**config.mk**
```make
export PLATFORM = ihp-sg13g2
export DESIGN_NAME = sys_bridge_n
export DESIGN_NICKNAME = d
export VERILOG_FILES = /design/src/rtl/bridge_pkg.sv /design/src/rtl/bridge_irq_sync.sv /design/src/rtl/sys_bridge_n.sv
export SDC_FILE = /design/constraint.sdc
export NUM_CORES = 1
export LEC_CHECK = 0
export BUFFER_PORTS_ARGS = -buffer_cell sg13g2_buf_2
export CORE_MARGIN = 20
export CORE_UTILIZATION = 49
export CTS_BUF_LIST = sg13g2_buf_16
export DETAILED_ROUTE_END_ITERATION = 7
export GPL_TIMING_DRIVEN = 0
export PLACE_DENSITY = 0.83
export SLEW_MARGIN = 30
export SYNTH_ARGS = -nofsm -noshare
export SYNTH_HDL_FRONTEND = slang
export SYNTH_SLANG_ARGS = --single-unit
```
**constraint.sdc**
```tcl
create_clock -name clk -period 1.9 [get_ports clk]
set_input_delay 0.38 -clock clk [delete_from_list [all_inputs] [get_ports clk]]
set_output_delay 0.38 -clock clk [all_outputs]
set_load 0.03 [all_outputs]
```
**src/rtl/bridge_pkg.sv**
```systemverilog
// bridge_pkg: shared definitions for the sys_bridge_n CPU-to-device bridge.
// Holds the transfer FSM state encoding, the default device address map and
// the width of the CPU hardware interrupt vector.
package bridge_pkg;

    typedef enum logic [1:0] {
        ST_IDLE   = 2'd0,
        ST_ACCESS = 2'd1,
        ST_RESP   = 2'd2
    } bridge_state_e;

    // Default byte address map (inclusive limits)
    localparam logic [31:0] DEV0_BASE  = 32'h7A00;
    localparam logic [31:0] DEV0_LIMIT = 32'h7A03;
    localparam logic [31:0] DEV1_BASE  = 32'h7B00;
    localparam logic [31:0] DEV1_LIMIT = 32'h7B0B;
    localparam logic [31:0] DEV2_BASE  = 32'h7F00;
    localparam logic [31:0] DEV2_LIMIT = 32'h7F0B;

    localparam int unsigned HWINT_W = 6;

endpackage

```
**src/rtl/bridge_irq_sync.sv**
```systemverilog
// bridge_irq_sync: two-flop synchroniser for asynchronous interrupt levels.
// Ports:
//   clk     - system clock, rising edge
//   rst_n   - asynchronous active-low reset, clears both stages
//   async_i - WIDTH asynchronous input levels
//   sync_o  - WIDTH levels synchronised to clk (two-edge latency)
module bridge_irq_sync #(
    parameter int unsigned WIDTH = 1
) (
    input  logic             clk,
    input  logic             rst_n,
    input  logic [WIDTH-1:0] async_i,
    output logic [WIDTH-1:0] sync_o
);

    logic [WIDTH-1:0] meta_q;
    logic [WIDTH-1:0] sync_q;

    always_ff @(posedge clk or negedge rst_n) begin
        if (!rst_n) begin
            meta_q <= '0;
            sync_q <= '0;
        end else begin
            meta_q <= async_i;
            sync_q <= meta_q;
        end
    end

    assign sync_o = sync_q;

endmodule

```
**src/rtl/sys_bridge_n.sv**
```systemverilog
// sys_bridge_n: single-master bridge from a simple CPU request port to NDEV
// address-mapped devices, plus a synchronised interrupt vector.
// Ports:
//   clk, rst_n          - clock and asynchronous active-low reset
//   pr_req/we/addr/wd   - CPU request (word address), sampled in IDLE only
//   pr_ack/rd/err       - one-cycle completion pulse with read data / error
//   dev_sel/dev_we      - one-hot device select and write strobe
//   dev_addr/dev_wd     - word offset into the device and write data
//   dev_rd/dev_ready    - packed device read data and per-device completion
//   irq_in/hwint        - asynchronous device interrupts -> CPU vector
module sys_bridge_n
    import bridge_pkg::*;
#(
    parameter int unsigned NDEV = 3,
    parameter logic [NDEV*32-1:0] DEV_BASE  = {DEV2_BASE,  DEV1_BASE,  DEV0_BASE},
    parameter logic [NDEV*32-1:0] DEV_LIMIT = {DEV2_LIMIT, DEV1_LIMIT, DEV0_LIMIT},
    parameter int unsigned TIMEOUT = 15
) (
    input  logic                 clk,
    input  logic                 rst_n,
    input  logic                 pr_req,
    input  logic                 pr_we,
    input  logic [29:0]          pr_addr,
    input  logic [31:0]          pr_wd,
    output logic                 pr_ack,
    output logic [31:0]          pr_rd,
    output logic                 pr_err,
    output logic [NDEV-1:0]      dev_sel,
    output logic [NDEV-1:0]      dev_we,
    output logic [3:0]           dev_addr,
    output logic [31:0]          dev_wd,
    input  logic [NDEV*32-1:0]   dev_rd,
    input  logic [NDEV-1:0]      dev_ready,
    input  logic [NDEV-1:0]      irq_in,
    output logic [HWINT_W-1:0]   hwint
);

    localparam int unsigned IDXW = (NDEV > 1) ? $clog2(NDEV) : 1;
    localparam logic [7:0]  CNT_LAST = 8'(TIMEOUT - 1);

    bridge_state_e    state_q, state_d;
    logic             we_q, we_d;
    logic [31:0]      wd_q, wd_d;
    logic [3:0]       off_q, off_d;
    logic [IDXW-1:0]  idx_q, idx_d;
    logic [7:0]       cnt_q, cnt_d;
    logic [31:0]      rd_q, rd_d;
    logic             err_q, err_d;
    logic             ack_q, ack_d;
    logic [NDEV-1:0]  sel_q, sel_d;
    logic [NDEV-1:0]  dwe_q, dwe_d;

    logic [31:0]      req_baddr;
    logic             dec_hit;
    logic [IDXW-1:0]  dec_idx;
    logic [31:0]      dec_diff;

    assign req_baddr = {pr_addr, 2'b00};

    // Address decode; the first matching index is kept so lower indices win
    always_comb begin
        dec_hit  = 1'b0;
        dec_idx  = '0;
        dec_diff = '0;
        for (int unsigned i = 0; i < NDEV; i++) begin
            if (!dec_hit &&
                req_baddr >= DEV_BASE[i*32 +: 32] &&
                req_baddr <= DEV_LIMIT[i*32 +: 32]) begin
                dec_hit  = 1'b1;
                dec_idx  = IDXW'(i);
                dec_diff = req_baddr - DEV_BASE[i*32 +: 32];
            end
        end
    end

    always_comb begin
        state_d = state_q;
        we_d    = we_q;
        wd_d    = wd_q;
        off_d   = off_q;
        idx_d   = idx_q;
        cnt_d   = cnt_q;
        rd_d    = rd_q;
        err_d   = err_q;
        ack_d   = 1'b0;
        sel_d   = sel_q;
        dwe_d   = dwe_q;

        unique case (state_q)
            ST_IDLE: begin
                if (pr_req) begin
                    if (dec_hit) begin
                        we_d          = pr_we;
                        wd_d          = pr_wd;
                        off_d         = dec_diff[5:2];
                        idx_d         = dec_idx;
                        cnt_d         = '0;
                        sel_d         = '0;
                        sel_d[dec_idx] = 1'b1;
                        dwe_d         = '0;
                        dwe_d[dec_idx] = pr_we;
                        state_d       = ST_ACCESS;
                    end else begin
                        rd_d    = '0;
                        err_d   = 1'b1;
                        ack_d   = 1'b1;
                        state_d = ST_RESP;
                    end
                end
            end
            ST_ACCESS: begin
                // Ready is checked before the timeout so a ready in the last
                // allowed cycle still completes without error
                if (dev_ready[idx_q]) begin
                    rd_d    = we_q ? 32'h0 : dev_rd[idx_q*32 +: 32];
                    err_d   = 1'b0;
                    ack_d   = 1'b1;
                    sel_d   = '0;
                    dwe_d   = '0;
                    state_d = ST_RESP;
                end else if (cnt_q == CNT_LAST) begin
                    rd_d    = '0;
                    err_d   = 1'b1;
                    ack_d   = 1'b1;
                    sel_d   = '0;
                    dwe_d   = '0;
                    state_d = ST_RESP;
                end else begin
                    cnt_d = cnt_q + 8'd1;
                end
            end
            ST_RESP: begin
                cnt_d   = '0;
                state_d = ST_IDLE;
            end
            default: begin
                state_d = ST_IDLE;
            end
        endcase
    end

    always_ff @(posedge clk or negedge rst_n) begin
        if (!rst_n) begin
            state_q <= ST_IDLE;
            we_q    <= 1'b0;
            wd_q    <= '0;
            off_q   <= '0;
            idx_q   <= '0;
            cnt_q   <= '0;
            rd_q    <= '0;
            err_q   <= 1'b0;
            ack_q   <= 1'b0;
            sel_q   <= '0;
            dwe_q   <= '0;
        end else begin
            state_q <= state_d;
            we_q    <= we_d;
            wd_q    <= wd_d;
            off_q   <= off_d;
            idx_q   <= idx_d;
            cnt_q   <= cnt_d;
            rd_q    <= rd_d;
            err_q   <= err_d;
            ack_q   <= ack_d;
            sel_q   <= sel_d;
            dwe_q   <= dwe_d;
        end
    end

    assign pr_ack   = ack_q;
    assign pr_rd    = rd_q;
    assign pr_err   = err_q;
    assign dev_sel  = sel_q;
    assign dev_we   = dwe_q;
    assign dev_addr = off_q;
    assign dev_wd   = wd_q;

    logic [NDEV-1:0] irq_sync;

    bridge_irq_sync #(
        .WIDTH(NDEV)
    ) u_irq_sync (
        .clk    (clk),
        .rst_n  (rst_n),
        .async_i(irq_in),
        .sync_o (irq_sync)
    );

    for (genvar g = 0; g < HWINT_W; g++) begin : g_hwint
        if (g < NDEV) begin : g_map
            assign hwint[g] = irq_sync[g];
        end else begin : g_zero
            assign hwint[g] = 1'b0;
        end
    end

endmodule

```
Yosys cells after proc, flatten, opt, wreduce, memory -nomap -nowiden
Cells that the tools add are included.
{"block": "word_totals", "mem_bits_rw": 0, "latchBits": 0, "regBits": 95, "wordCells": 99, "mem_count": 0, "out_inout_bits": 82, "rom_bits": 0}
{"block": "classes", "shifts": 1, "bitwise_logic": 1, "n_div": 0, "multipliers": 0, "reduce_logical": 16, "addsub": 4, "order_cmp": 9, "n_eq_ne": 9, "muxes": 46}
{"operator": "$mux 32", "n": 5}
{"operator": "$ge 32x15->1 const B", "n": 3}
{"operator": "$le 32x15->1 const B", "n": 3}
{"operator": "$shiftx 96x8->32", "n": 1}
{"operator": "$pmux 32 s2", "n": 1}
{"operator": "$mux 8", "n": 4}
{"operator": "$pmux 8 s3", "n": 1}
{"operator": "$mux 3", "n": 6}
{"operator": "$mux 6", "n": 3}
{"operator": "$sub 6x1->6 const B", "n": 3}
{"operator": "$mux 1", "n": 14}
{"operator": "$pmux 3 s2", "n": 2}
{"operator": "$mux 2", "n": 5}
{"operator": "$ne 2x2->1 const B", "n": 5}
{"operator": "$add 8x1->8 const B", "n": 1}
{"operator": "$eq 8x4->1 const B", "n": 1}
{"operator": "$reduce_and 4->1", "n": 2}
{"operator": "$logic_and 1x1->1", "n": 6}
{"operator": "$lt 2x3->1 const B", "n": 2}
{"operator": "$reduce_and 5->1", "n": 1}
{"operator": "$pmux 1 s2", "n": 2}
{"operator": "$pmux 2 s2", "n": 1}
{"operator": "$and 3x3->3", "n": 1}
{"operator": "$ne 3x3->1 const B", "n": 1}
{"operator": "other kinds (11)", "n": 12}

Depth between registers and ports, before layout
Gate-level depths: netlist of the first run.
{"block": "depth", "word_depth": 19, "ltp_mapped": 9}

Modules after synthesis
From an unflattened synthesis of the first run, not the netlist that was laid out.
{"block": "hier_totals", "hier_cells": 416, "area_unflattened_um2": 8397.6}
{"mod": "sys_bridge_n", "area_per_inst_um2": 8103.6, "instances": 1, "seq_area_each_um2": 4262.0, "cells_each": 410}
{"mod": "bridge_irq_sync", "area_per_inst_um2": 293.9, "instances": 1, "seq_area_each_um2": 293.9, "cells_each": 6}

Least setup slack after synthesis of the first run
OpenSTA, ideal clock, no wires.
{"block": "synth_timing", "path_kind": "input port to flip-flop", "start": "input pr_addr[7]", "end": "register wd_q[10] (netlist: dev_wd[10])", "slack_ns": 0.413, "setup_ns": 0.119, "arrival_time_ns": 1.367, "path_stages": 8, "required_time_ns": 1.781, "n_path_buf": 3, "cell_sequence": "nor2b_1 -> nand4_1 -> or4_1 -> buf_4 -> nand2b_2 -> buf_8 -> buf_16 -> mux2_1"}
{"block": "synth_between", "elab_chain_len": 12}
{"element": "start, declared", "line": "sys_bridge_n.sv:23", "text": "input logic [29:0] pr_addr,"}
{"element": "$ge 32x15->1 or $le 32x15->1 (tied branches)", "line": "sys_bridge_n.sv:67, sys_bridge_n.sv:68"}
{"element": "$logic_and 1x1->1", "line": "sys_bridge_n.sv:67", "text": "req_baddr >= DEV_BASE[i*32 +: 32] &&"}
{"element": "$mux 1", "line": "sys_bridge_n.sv:66", "text": "if (!dec_hit &&"}
{"element": "$logic_not 1->1", "line": "sys_bridge_n.sv:66"}
{"element": "$logic_and 1x1->1", "line": "sys_bridge_n.sv:66"}
{"element": "$logic_and 1x1->1", "line": "sys_bridge_n.sv:67"}
{"element": "$mux 1", "line": "sys_bridge_n.sv:66"}
{"element": "$logic_not 1->1", "line": "sys_bridge_n.sv:66"}
{"element": "$logic_and 1x1->1", "line": "sys_bridge_n.sv:66"}
{"element": "$logic_and 1x1->1", "line": "sys_bridge_n.sv:67"}
{"element": "$mux 1 *", "line": "sys_bridge_n.sv:66"}
{"element": "$reduce_and 3->1 (no source line) *"}
{"element": "end signal, assigned", "line": "sys_bridge_n.sv:158", "text": "wd_q <= wd_d;"}
{"element": "end, declared", "line": "sys_bridge_n.sv:43", "text": "logic [31:0] wd_q, wd_d;"}
Mark *: on every way between the ends. The rest lies on a longest branch, timed or not.
A chain may end at the register's enable or synchronous reset.

Worst setup path in the final report of the first run
{"block": "layout_timing", "start": "input pr_addr[10]", "end": "register wd_q[7] (netlist: dev_wd[7])"}
Same word-level chain as after synthesis.

==> flow_metrics.py, run 1 <==
metrics = {
    "grt": {
        "grt_start_max_net_pins": 17,
        "grt_pass1_wl_mm": 35.17,
        "antenna_found_initial": 0,
        "grt.total_usage": 0.1044,
        "globalRouteOverflowTotal": 0,
        "grt_pass1_vias": 4751,
    },
    "critical_path": {
        "regToRegSetupSlack_ps": 190,
        "arrival_ps": 1930,
        "crit_start": "pr_addr[10]",
        "cp-end-kind": "register",
        "critPathRequiredTime_ps": 2000,
        "path_class": "in2reg",
        "crit-reg2reg-launch": "idx_q[1]",
        "crit_path_start_kind": "primary input",
        "worst-path-max-fanout": 8,
        "crit_end": "dev_wd[7]",
        "rr_worst_depth": 11,
        "r2r_end": "pr_rd[2]",
    },
    "placed_design": {
        "port_buffers": 244,
        "dp_hpwl_mm": 19.89,
        "finalWeightedCongestion": 0.6448,
    },
    "run": {
        "drv_cap": 0,
    },
    "clocking": {
        "clk_pin_slew_worst_paths_ps": 20,
        "ctsHtreeMaxLevel": 4,
        "clk_latency_ps": 220,
        "numCtsBuffers": 17,
        "postCtsSetupRepairBufs": 0,
        "root_buffer": "buf_16",
        "cts_buffer_depth": 2,
        "cts.sinks": 93,
        "hold_buffers": 0,
        "cts_tree": "done",
    },
    "timing": {
        "tightest_slew_ps": 356.9,
        "drv_fanout": 1,
        "period_share": 0.9654,
        "maxSlewViolCount": 0,
        "rsz0062_at_grt": "false",
        "fin_skew_ps": 9.349,
        "timing.final.hold_violations": 0,
        "max_slew_margin": 0.8577,
        "fmax_mhz": 545.2,
        "finalSetupTns_ps": 0,
        "period_minus_slack_ps": 1834,
        "setup_viol": 0,
    },
    "floorplan": {
        "taps": 0,
        "boundaryPins": 250,
        "rows": 34,
        "die_w_um": 173.8,
        "dieHeight_um": 173.8,
        "floorplan.die_area_um2": 30220,
        "coreArea_um2": 17150,
        "initial_core_util": 0.5118,
    },
    "status": {
        "status": "complete, but fails checks",
        "violations": "fanout limit",
    },
    "power_and_ir_drop": {
        "pwr-share-clk": 0.394,
        "totalPowerFinal_w": 0.004779,
        "p_leak_nw": 414.5,
        "power_density_nw_per_um2": 394.4,
        "sw_frac_of_total": 0.1472,
        "ir_drop_mv": 7.149,
        "p_int_w": 0.004075,
        "switchingPower_w": 0.0007037,
        "power_frac_seq": 0.555,
        "p_comb_frac": 0.052,
    },
    "routing": {
        "ant_nets": 0,
        "drc": 0,
        "vias_per_cell": 5.911,
        "first_iter_violations": 275,
        "drt-total-wl_mm": 23.72,
        "wl_per_cell_um": 31.05,
        "first_pass_iters": 4,
        "via_count": 4516,
    },
    "synth": {
        "synth_cells": 454,
        "synthesis.area_um2": 8778,
        "synth.avg_cell_area_um2": 19.33,
        "ys_warn_count": 1,
        "ys_seq_area_frac": 0.5191,
        "ys_seq_elements": 93,
        "yosysUniqueCellTypes": 29,
    },
    "cells_and_area": {
        "diodes": 0,
        "layout.nets": 931,
        "fill_cells": 768,
        "area_growth_pct": 38.03,
        "drive_gt1_frac": 0.3704,
    },
    "hold_path": {
        "worstHoldPathType": "reg2reg",
    },
}
==> worst min-delay path by stage <==
stage                      endpoint  slack (ps)  depth (start not counted)            startpoint
6_report       u_irq_sync.sync_o[2]         190                          0  u_irq_sync.meta_q[2]
3_5_place_dp   u_irq_sync.sync_o[2]         180                          0  u_irq_sync.meta_q[2]
3_3_place_gp   u_irq_sync.sync_o[2]         180                          0  u_irq_sync.meta_q[2]
2_1_floorplan  u_irq_sync.sync_o[0]         180                          0  u_irq_sync.meta_q[0]
4_1_cts        u_irq_sync.sync_o[2]         190                          0  u_irq_sync.meta_q[2]
5_1_grt        u_irq_sync.sync_o[2]         200                          0  u_irq_sync.meta_q[2]
==> area by class of cell <==
class                           instances  area [µm²]  share of cell area
Multi-Input combinational cell        310        3743              0.3089
Clock buffer                           17       771.1             0.06364
Sequential cell                        93        4556              0.3760
Inverter                               12       65.32            0.005391
Clock inverter                          3       16.33            0.001348
Buffer                                 38       406.4             0.03354
Tie cell                                5       36.29            0.002995
Timing Repair Buffer                  286        2522              0.2081
==> metal layers <==
layer   part of all wire  wire [µm]  GRT usage
Metal2              0.57      13540     0.2870
Metal3              0.40       9415     0.1450
Metal4             0.032        766   0.003134
Metal5                 0          0          0
==> flip-flops by register name (all words and copies together) (netlist names) <==
| signal | flops |
|---|---|
| dev_we | 3 |
| cnt_q | 8 |
| pr_rd | 32 |
| dev_sel | 3 |
| pr_ack | 1 |
| u_irq_sync.sync_o | 3 |
| state_q | 2 |
| idx_q | 2 |
| dev_wd | 32 |
| dev_addr | 2 |
| pr_err | 1 |
| we_q | 1 |
| u_irq_sync.meta_q | 3 |
==> power by group through the flow <==
stage	clock network [W]	logic (W)	registers, W
after floorplan	0	0.0000665	0.00268
final	0.00188	0.000247	0.00265
after global routing	0.00197	0.000268	0.00265
after detailed placement	0	0.000244	0.00267
after global placement	0	0.000224	0.00268
after CTS	0.00190	0.000245	0.00265
==> cell usage after synthesis <==
| cell type | n | area, µm² |
|---|---|---|
| a21o_1 | 32 | 406.4 |
| a21oi_1 | 5 | 45.36 |
| a21oi_2 | 1 | 14.52 |
| a221oi_1 | 1 | 14.52 |
| a22oi_1 | 35 | 379.7 |
| and2_1 | 39 | 353.8 |
| and3_1 | 4 | 50.80 |
| and4_1 | 4 | 58.06 |
| buf_1 | 23 | 166.9 |
| buf_16 | 2 | 90.72 |
| buf_2 | 9 | 81.65 |
| buf_4 | 3 | 43.55 |
| buf_8 | 1 | 23.59 |
| dfrbpq_1 | 93 | 4556 |
| inv_1 | 12 | 65.32 |
| mux2_1 | 82 | 1488 |
| nand2_1 | 19 | 137.9 |
| nand2b_2 | 1 | 14.52 |
| nand3_1 | 1 | 9.072 |
| nand3b_1 | 1 | 12.70 |
| nand4_1 | 4 | 43.55 |
| nor2_1 | 43 | 312.1 |
| nor2b_1 | 11 | 99.79 |
| nor3_1 | 2 | 18.14 |
| nor4_1 | 7 | 76.20 |
| nor4_2 | 3 | 65.32 |
| o21ai_1 | 14 | 127.0 |
| or4_1 | 1 | 14.52 |
| tielo | 1 | 7.258 |
==> layout by cell type, fill, tap and decap left out, drive strengths merged <==
master  instances
and3            4
dfrbpq         93
mux2           82
a21oi           6
nand3           1
nand2          19
and4            4
o21ai          14
inv            15
nand2b          1
a221oi          1
buf           341
a22oi          35
nand4           4
tielo           5
nor4           10
nand3b          1
or4             1
nor3            2
nor2           43
nor2b          11
and2           39
a21o           32
==> worst max-delay path, stage by stage <==
cell and delay (ps):
buf_2 50, nor2b_1 110, nand4_1 200, or4_1 250
buf_4 90, nand2b_2 120, buf_8 90, buf_2 160
buf_16 110, buf_1 180, mux2_1 190
==> cells by family after synthesis <==
group / count (synthesis) / synth area share
AND/OR/NAND/NOR: 140 / 0.1443
other: 1 / 0.0008269
flip-flops: 93 / 0.5191
AO/OA/AOI/OAI: 88 / 0.1125
multiplexers: 82 / 0.1695
buffers and inverters: 50 / 0.05375
==> stage by stage <==
| stage | cell area (µm²) | util | hold slack (ps) | setup WS, ps | instances |
|---|---|---|---|---|---|
| 2_1_floorplan | 8807 | - | 183.6 | 413.3 | 458 |
| 3_3_place_gp | 11020 | 0.6426 | 184.5 | 157.8 | 702 |
| 3_5_place_dp | 11330 | 0.6604 | 184.2 | -261.7 | 744 |
| 4_1_cts | 12110 | 0.7064 | 192.9 | 68.60 | 764 |
| 5_1_grt | 12120 | 0.7065 | 195.2 | 0.2800 | 764 |
| 6_report | 12120 | 0.7065 | 192.4 | 65.67 | 764 |
==> timing repair <==
action / 4_1_cts / 5_1_grt
pin swaps: 0 / 0
cloned: 0 / 0
gates resized for setup: 1 / 1
setup endpoints to repair: 16 / 14
No activity file was read; power rests on OpenSTA's default activity.
==> run 2: changes to the inputs <==
Settings changed: CORE_UTILIZATION 49 to 50, PLACE_DENSITY 0.83 to 0.84.
Clock period 1.9 ns to 2.3 ns, I/O delays scaled along.
==> flow_metrics.py, run 2 (synthesized netlist as in run 1, its figures left out) <==
metrics = {
    "placed_design": {
        "finalWeightedCongestion": 0.6235,
        "dp_hpwl_mm": 20.06,
        "pre_cts_ws_ps": 51.11,
        "port_buffers": 244,
        "post-place-cells": 745,
    },
    "critical_path": {
        "cpPeakStageDelay_ps": 250,
        "cp-end-kind": "register",
        "worst-path-stages": 11,
        "crit_buf_inv": 6,
        "cp_top_family": "buffers and inverters",
        "rr_worst_depth": 11,
        "path_class": "in2reg",
        "crit_slowest_cell": "or4_1",
        "cp_cell_sequence": "buf_2, nor2b_1, nand4_1, or4_1, buf_4, nand2b_2, buf_8, buf_1, buf_16, buf_1, mux2_1",
        "critPathRequiredTime_ps": 2390,
        "arrival_ps": 2150,
        "crit_path_start_kind": "primary input",
        "cp_common_cell": "buf_1",
        "worst-path-max-fanout": 8,
    },
    "timing": {
        "maxSlewViolCount": 0,
        "tightest_slew_ps": 332.6,
        "finalSetupTns_ps": 0,
        "drv_fanout": 1,
        "period_minus_slack_ps": 2068,
        "setup_ws_ps": 232.2,
        "setup_viol": 0,
        "timing.final.hold_violations": 0,
        "max_slew_margin": 0.8674,
        "period_share": 0.8991,
        "fmax_mhz": 483.6,
        "fin_skew_ps": 10.93,
        "rsz0062_at_grt": "false",
    },
    "floorplan": {
        "floorplan.die_area_um2": 29760,
        "taps": 0,
        "rows": 34,
        "die_w_um": 172.5,
        "initial_core_util": 0.5174,
        "coreArea_um2": 16960,
        "dieHeight_um": 172.5,
        "boundaryPins": 250,
    },
    "power_and_ir_drop": {
        "totalPowerFinal_w": 0.003947,
        "p_leak_nw": 403.8,
        "ir_drop_mv": 4.254,
        "power_density_nw_per_um2": 325.7,
    },
    "clocking": {
        "clk_latency_ps": 210,
        "cts_resized": 0,
        "postCtsSetupRepairBufs": 0,
        "cts.sinks": 93,
        "root_buffer": "buf_16",
        "cts_tree": "done",
        "numCtsBuffers": 17,
        "hold_buffers": 0,
        "cts_buffer_depth": 2,
        "ctsHtreeMaxLevel": 4,
        "clk_pin_slew_worst_paths_ps": 20,
    },
    "routing": {
        "ant_nets": 0,
        "top_layer": "Metal4",
        "drt-total-wl_mm": 23.78,
        "vias_per_cell": 5.925,
        "wl_metal2_mm": 13.68,
        "first_pass_iters": 4,
        "wl_metal3_mm": 9.483,
        "wl_per_cell_um": 31.09,
        "drc": 0,
        "first_iter_violations": 252,
        "wl_metal4_um": 623,
        "via_count": 4533,
    },
    "grt": {
        "antenna_found_initial": 0,
        "grt.total_usage": 0.1040,
        "grt_start_max_net_pins": 17,
        "grt_pass1_vias": 4664,
        "grt_pass1_wl_mm": 34.16,
        "globalRouteOverflowTotal": 0,
    },
    "status": {
        "status": "complete, but fails checks",
        "violations": "fanout limit",
    },
    "cells_and_area": {
        "area_growth_pct": 38.07,
        "fill_cells": 746,
        "mostFrequentLayoutCells": "253 x buf_2, 93 x dfrbpq_1, 82 x mux2_1",
        "post-route-util": 0.7144,
        "instances_no_fill": 765,
        "drive_gt1_frac": 0.3673,
        "final_common_cell": "buf_2",
        "diodes": 0,
        "layout.nets": 932,
    },
    "hold_path": {
        "worstHoldPathType": "reg2reg",
        "whs_path_depth": 0,
    },
    "run": {
        "drv_cap": 0,
    },
}
run 2: cell types whose count changed in the layout (fill, tap and decap cells not counted), sizes merged:
| cell | delta |
|---|---|
| buf | +1 |
run 2: path summary, 6_finish.rpt:
path                       slack (ps)              endpoint                  from
setup / recovery                  230            dev_wd[21]            pr_addr[7]
hold reg to reg                   190  u_irq_sync.sync_o[1]  u_irq_sync.meta_q[1]
min in group asynchronous         590             pr_rd[30]                 rst_n
setup reg to reg                  480             pr_rd[10]              idx_q[1]
max in group asynchronous         990            dev_wd[23]                 rst_n
hold / removal                    190  u_irq_sync.sync_o[1]  u_irq_sync.meta_q[1]
run 2: layout make-up:
type,instances,area [µm²],area share
multi-input combinational,310,3743,0.3088
tie,5,36.29,0.002994
clock buffer,17,771.1,0.06362
inverter,12,65.32,0.005389
clock inverter,3,16.33,0.001347
buffer,38,406.4,0.03353
timing repair buffer,287,2526,0.2084
sequential,93,4556,0.3759
run 2: metrics by stage:
step           hold WS (ps)  instance area, µm²
2_1_floorplan         183.6                8807
3_3_place_gp          186.2               11020
3_5_place_dp          185.3               11330
4_1_cts               187.8               12120
5_1_grt               197.6               12120
6_report              191.7               12120
run 2: layer usage:
metal   up-vias  GRT usage
Metal1     2293          -
Metal2     2129     0.2852
Metal3      111     0.1463
Metal4        0  0.0009294
Metal5        -          0
run 2: power breakdown:
group          internal, W  switching (W)
Sequential         0.00219     0.00000135
Clock              0.00107       0.000483
Combinational     0.000109      0.0000957
Total              0.00337       0.000580
==> run 3: changes to the inputs <==
Settings changed: BUFFER_PORTS_ARGS -buffer_cell sg13g2_buf_2 to unset, DONT_BUFFER_PORTS set to 1, PLACE_DENSITY 0.84 to 0.68, TNS_END_PERCENT set to 100.
==> flow_metrics.py, run 3 (synthesized netlist as in run 1, its figures left out) <==
metrics = {
    "status": {
        "status": "complete, but fails checks",
        "violations": "fanout limit",
    },
    "clocking": {
        "cts.sinks": 93,
        "hold_buffers": 0,
        "clk_pin_slew_worst_paths_ps": 20,
        "clk_latency_ps": 210,
        "cts_tree": "done",
        "ctsHtreeMaxLevel": 4,
        "cts_buffer_depth": 2,
        "root_buffer": "buf_16",
        "postCtsSetupRepairBufs": 0,
        "cts_resized": 0,
        "numCtsBuffers": 17,
    },
    "critical_path": {
        "critPathRequiredTime_ps": 2390,
        "cp_cell_sequence": "nor2b_1, nand4_1, or4_1, buf_4, nand2b_2, buf_8, buf_1, buf_16, buf_1, mux2_1",
        "cp-end-kind": "register",
        "crit_slowest_cell": "or4_1",
        "path_class": "in2reg",
        "cp_top_family": "buffers and inverters",
        "cp_common_cell": "buf_1",
        "arrival_ps": 2050,
        "worst-path-max-fanout": 8,
        "crit_buf_inv": 5,
        "cpPeakStageDelay_ps": 250,
        "crit_path_start_kind": "primary input",
    },
    "placed_design": {
        "pre_cts_ws_ps": 127.2,
        "finalWeightedCongestion": 0.6251,
        "dp_hpwl_mm": 15.75,
        "port_buffers": 0,
    },
    "cells_and_area": {
        "post-route-util": 0.5771,
        "mostFrequentLayoutCells": "93 x dfrbpq_1, 82 x mux2_1, 50 x buf_1",
        "fill_cells": 860,
        "final_common_cell": "dfrbpq_1",
        "drive_gt1_frac": 0.07327,
        "diodes": 0,
        "layout.nets": 672,
        "area_growth_pct": 11.53,
    },
    "floorplan": {
        "taps": 0,
        "die_w_um": 172.5,
        "initial_core_util": 0.5174,
        "boundaryPins": 250,
        "rows": 34,
        "coreArea_um2": 16960,
        "dieHeight_um": 172.5,
        "floorplan.die_area_um2": 29760,
    },
    "routing": {
        "ant_nets": 0,
        "vias_per_cell": 6.828,
        "first_pass_iters": 4,
        "drt-total-wl_mm": 19.39,
        "drc": 0,
        "via_count": 3448,
        "wl_per_cell_um": 38.39,
        "first_iter_violations": 155,
    },
    "timing": {
        "period_minus_slack_ps": 1960,
        "timing.final.hold_violations": 0,
        "max_slew_margin": 0.8711,
        "fmax_mhz": 510.2,
        "setup_ws_ps": 340.0,
        "finalSetupTns_ps": 0,
        "drv_fanout": 1,
        "maxSlewViolCount": 0,
        "rsz0062_at_grt": "false",
        "setup_viol": 0,
        "period_share": 0.8522,
        "fin_skew_ps": 11.58,
        "tightest_slew_ps": 323.3,
    },
    "power_and_ir_drop": {
        "power_density_nw_per_um2": 389.2,
        "totalPowerFinal_w": 0.003811,
        "p_leak_nw": 515.3,
        "ir_drop_mv": 3.263,
    },
    "hold_path": {
        "worstHoldPathType": "reg2reg",
    },
    "grt": {
        "grt_start_max_net_pins": 94,
        "grt.total_usage": 0.08479,
        "antenna_found_initial": 0,
        "grt_pass1_wl_mm": 27.82,
        "globalRouteOverflowTotal": 0,
        "grt_pass1_vias": 3626,
    },
    "run": {
        "drv_cap": 0,
    },
}
-- run 3: cell type report --
| type | instances | area, µm² | share of cell area |
|---|---|---|---|
| Clock inverter | 3 | 16.33 | 0.001668 |
| Multi-Input combinational cell | 310 | 3743 | 0.3823 |
| Clock buffer | 17 | 771.1 | 0.07876 |
| Buffer | 38 | 406.4 | 0.04151 |
| Tie cell | 5 | 36.29 | 0.003706 |
| Sequential cell | 93 | 4556 | 0.4653 |
| Inverter | 12 | 65.32 | 0.006672 |
| Timing Repair Buffer | 27 | 196.0 | 0.02001 |
-- run 3: final timing paths --
kind	startpoint	to	slack (ps)	cells after the start
worst min register to register	u_irq_sync.meta_q[1]	u_irq_sync.sync_o[1]	190	0
worst max-delay path	pr_addr[7]	dev_wd[12]	340	10
worst max register to register	state_q[1]	dev_wd[12]	460	10
max in group asynchronous	rst_n	idx_q[0]	1900	0
worst min-delay path	u_irq_sync.meta_q[1]	u_irq_sync.sync_o[1]	190	0
min in group asynchronous	rst_n	dev_wd[9]	350	0
-- run 3: per-layer routing --
metal / track usage / vias up / routed length [µm]
Metal5: 0 / - / 0
Metal4: 0 / 0 / 293
Metal3: 0.1284 / 48 / 8263
Metal2: 0.2213 / 1637 / 10830
Metal1: - / 1763 / -
-- run 3: power breakdown --
| group | switching, W | internal [W] |
|---|---|---|
| sequential | 0.00000642 | 0.00219 |
| combinational | 0.0000375 | 0.0000318 |
| clock | 0.000475 | 0.00107 |
| total | 0.000519 | 0.00329 |
-- run 3: stage by stage --
stage	cells	instance area, µm²	hold WS, ps
2_1_floorplan	458	8807	183.6
3_3_place_gp	458	8807	186.2
3_5_place_dp	482	8981	184.2
4_1_cts	502	9769	190.8
5_1_grt	505	9791	195.5
6_report	505	9791	190.7
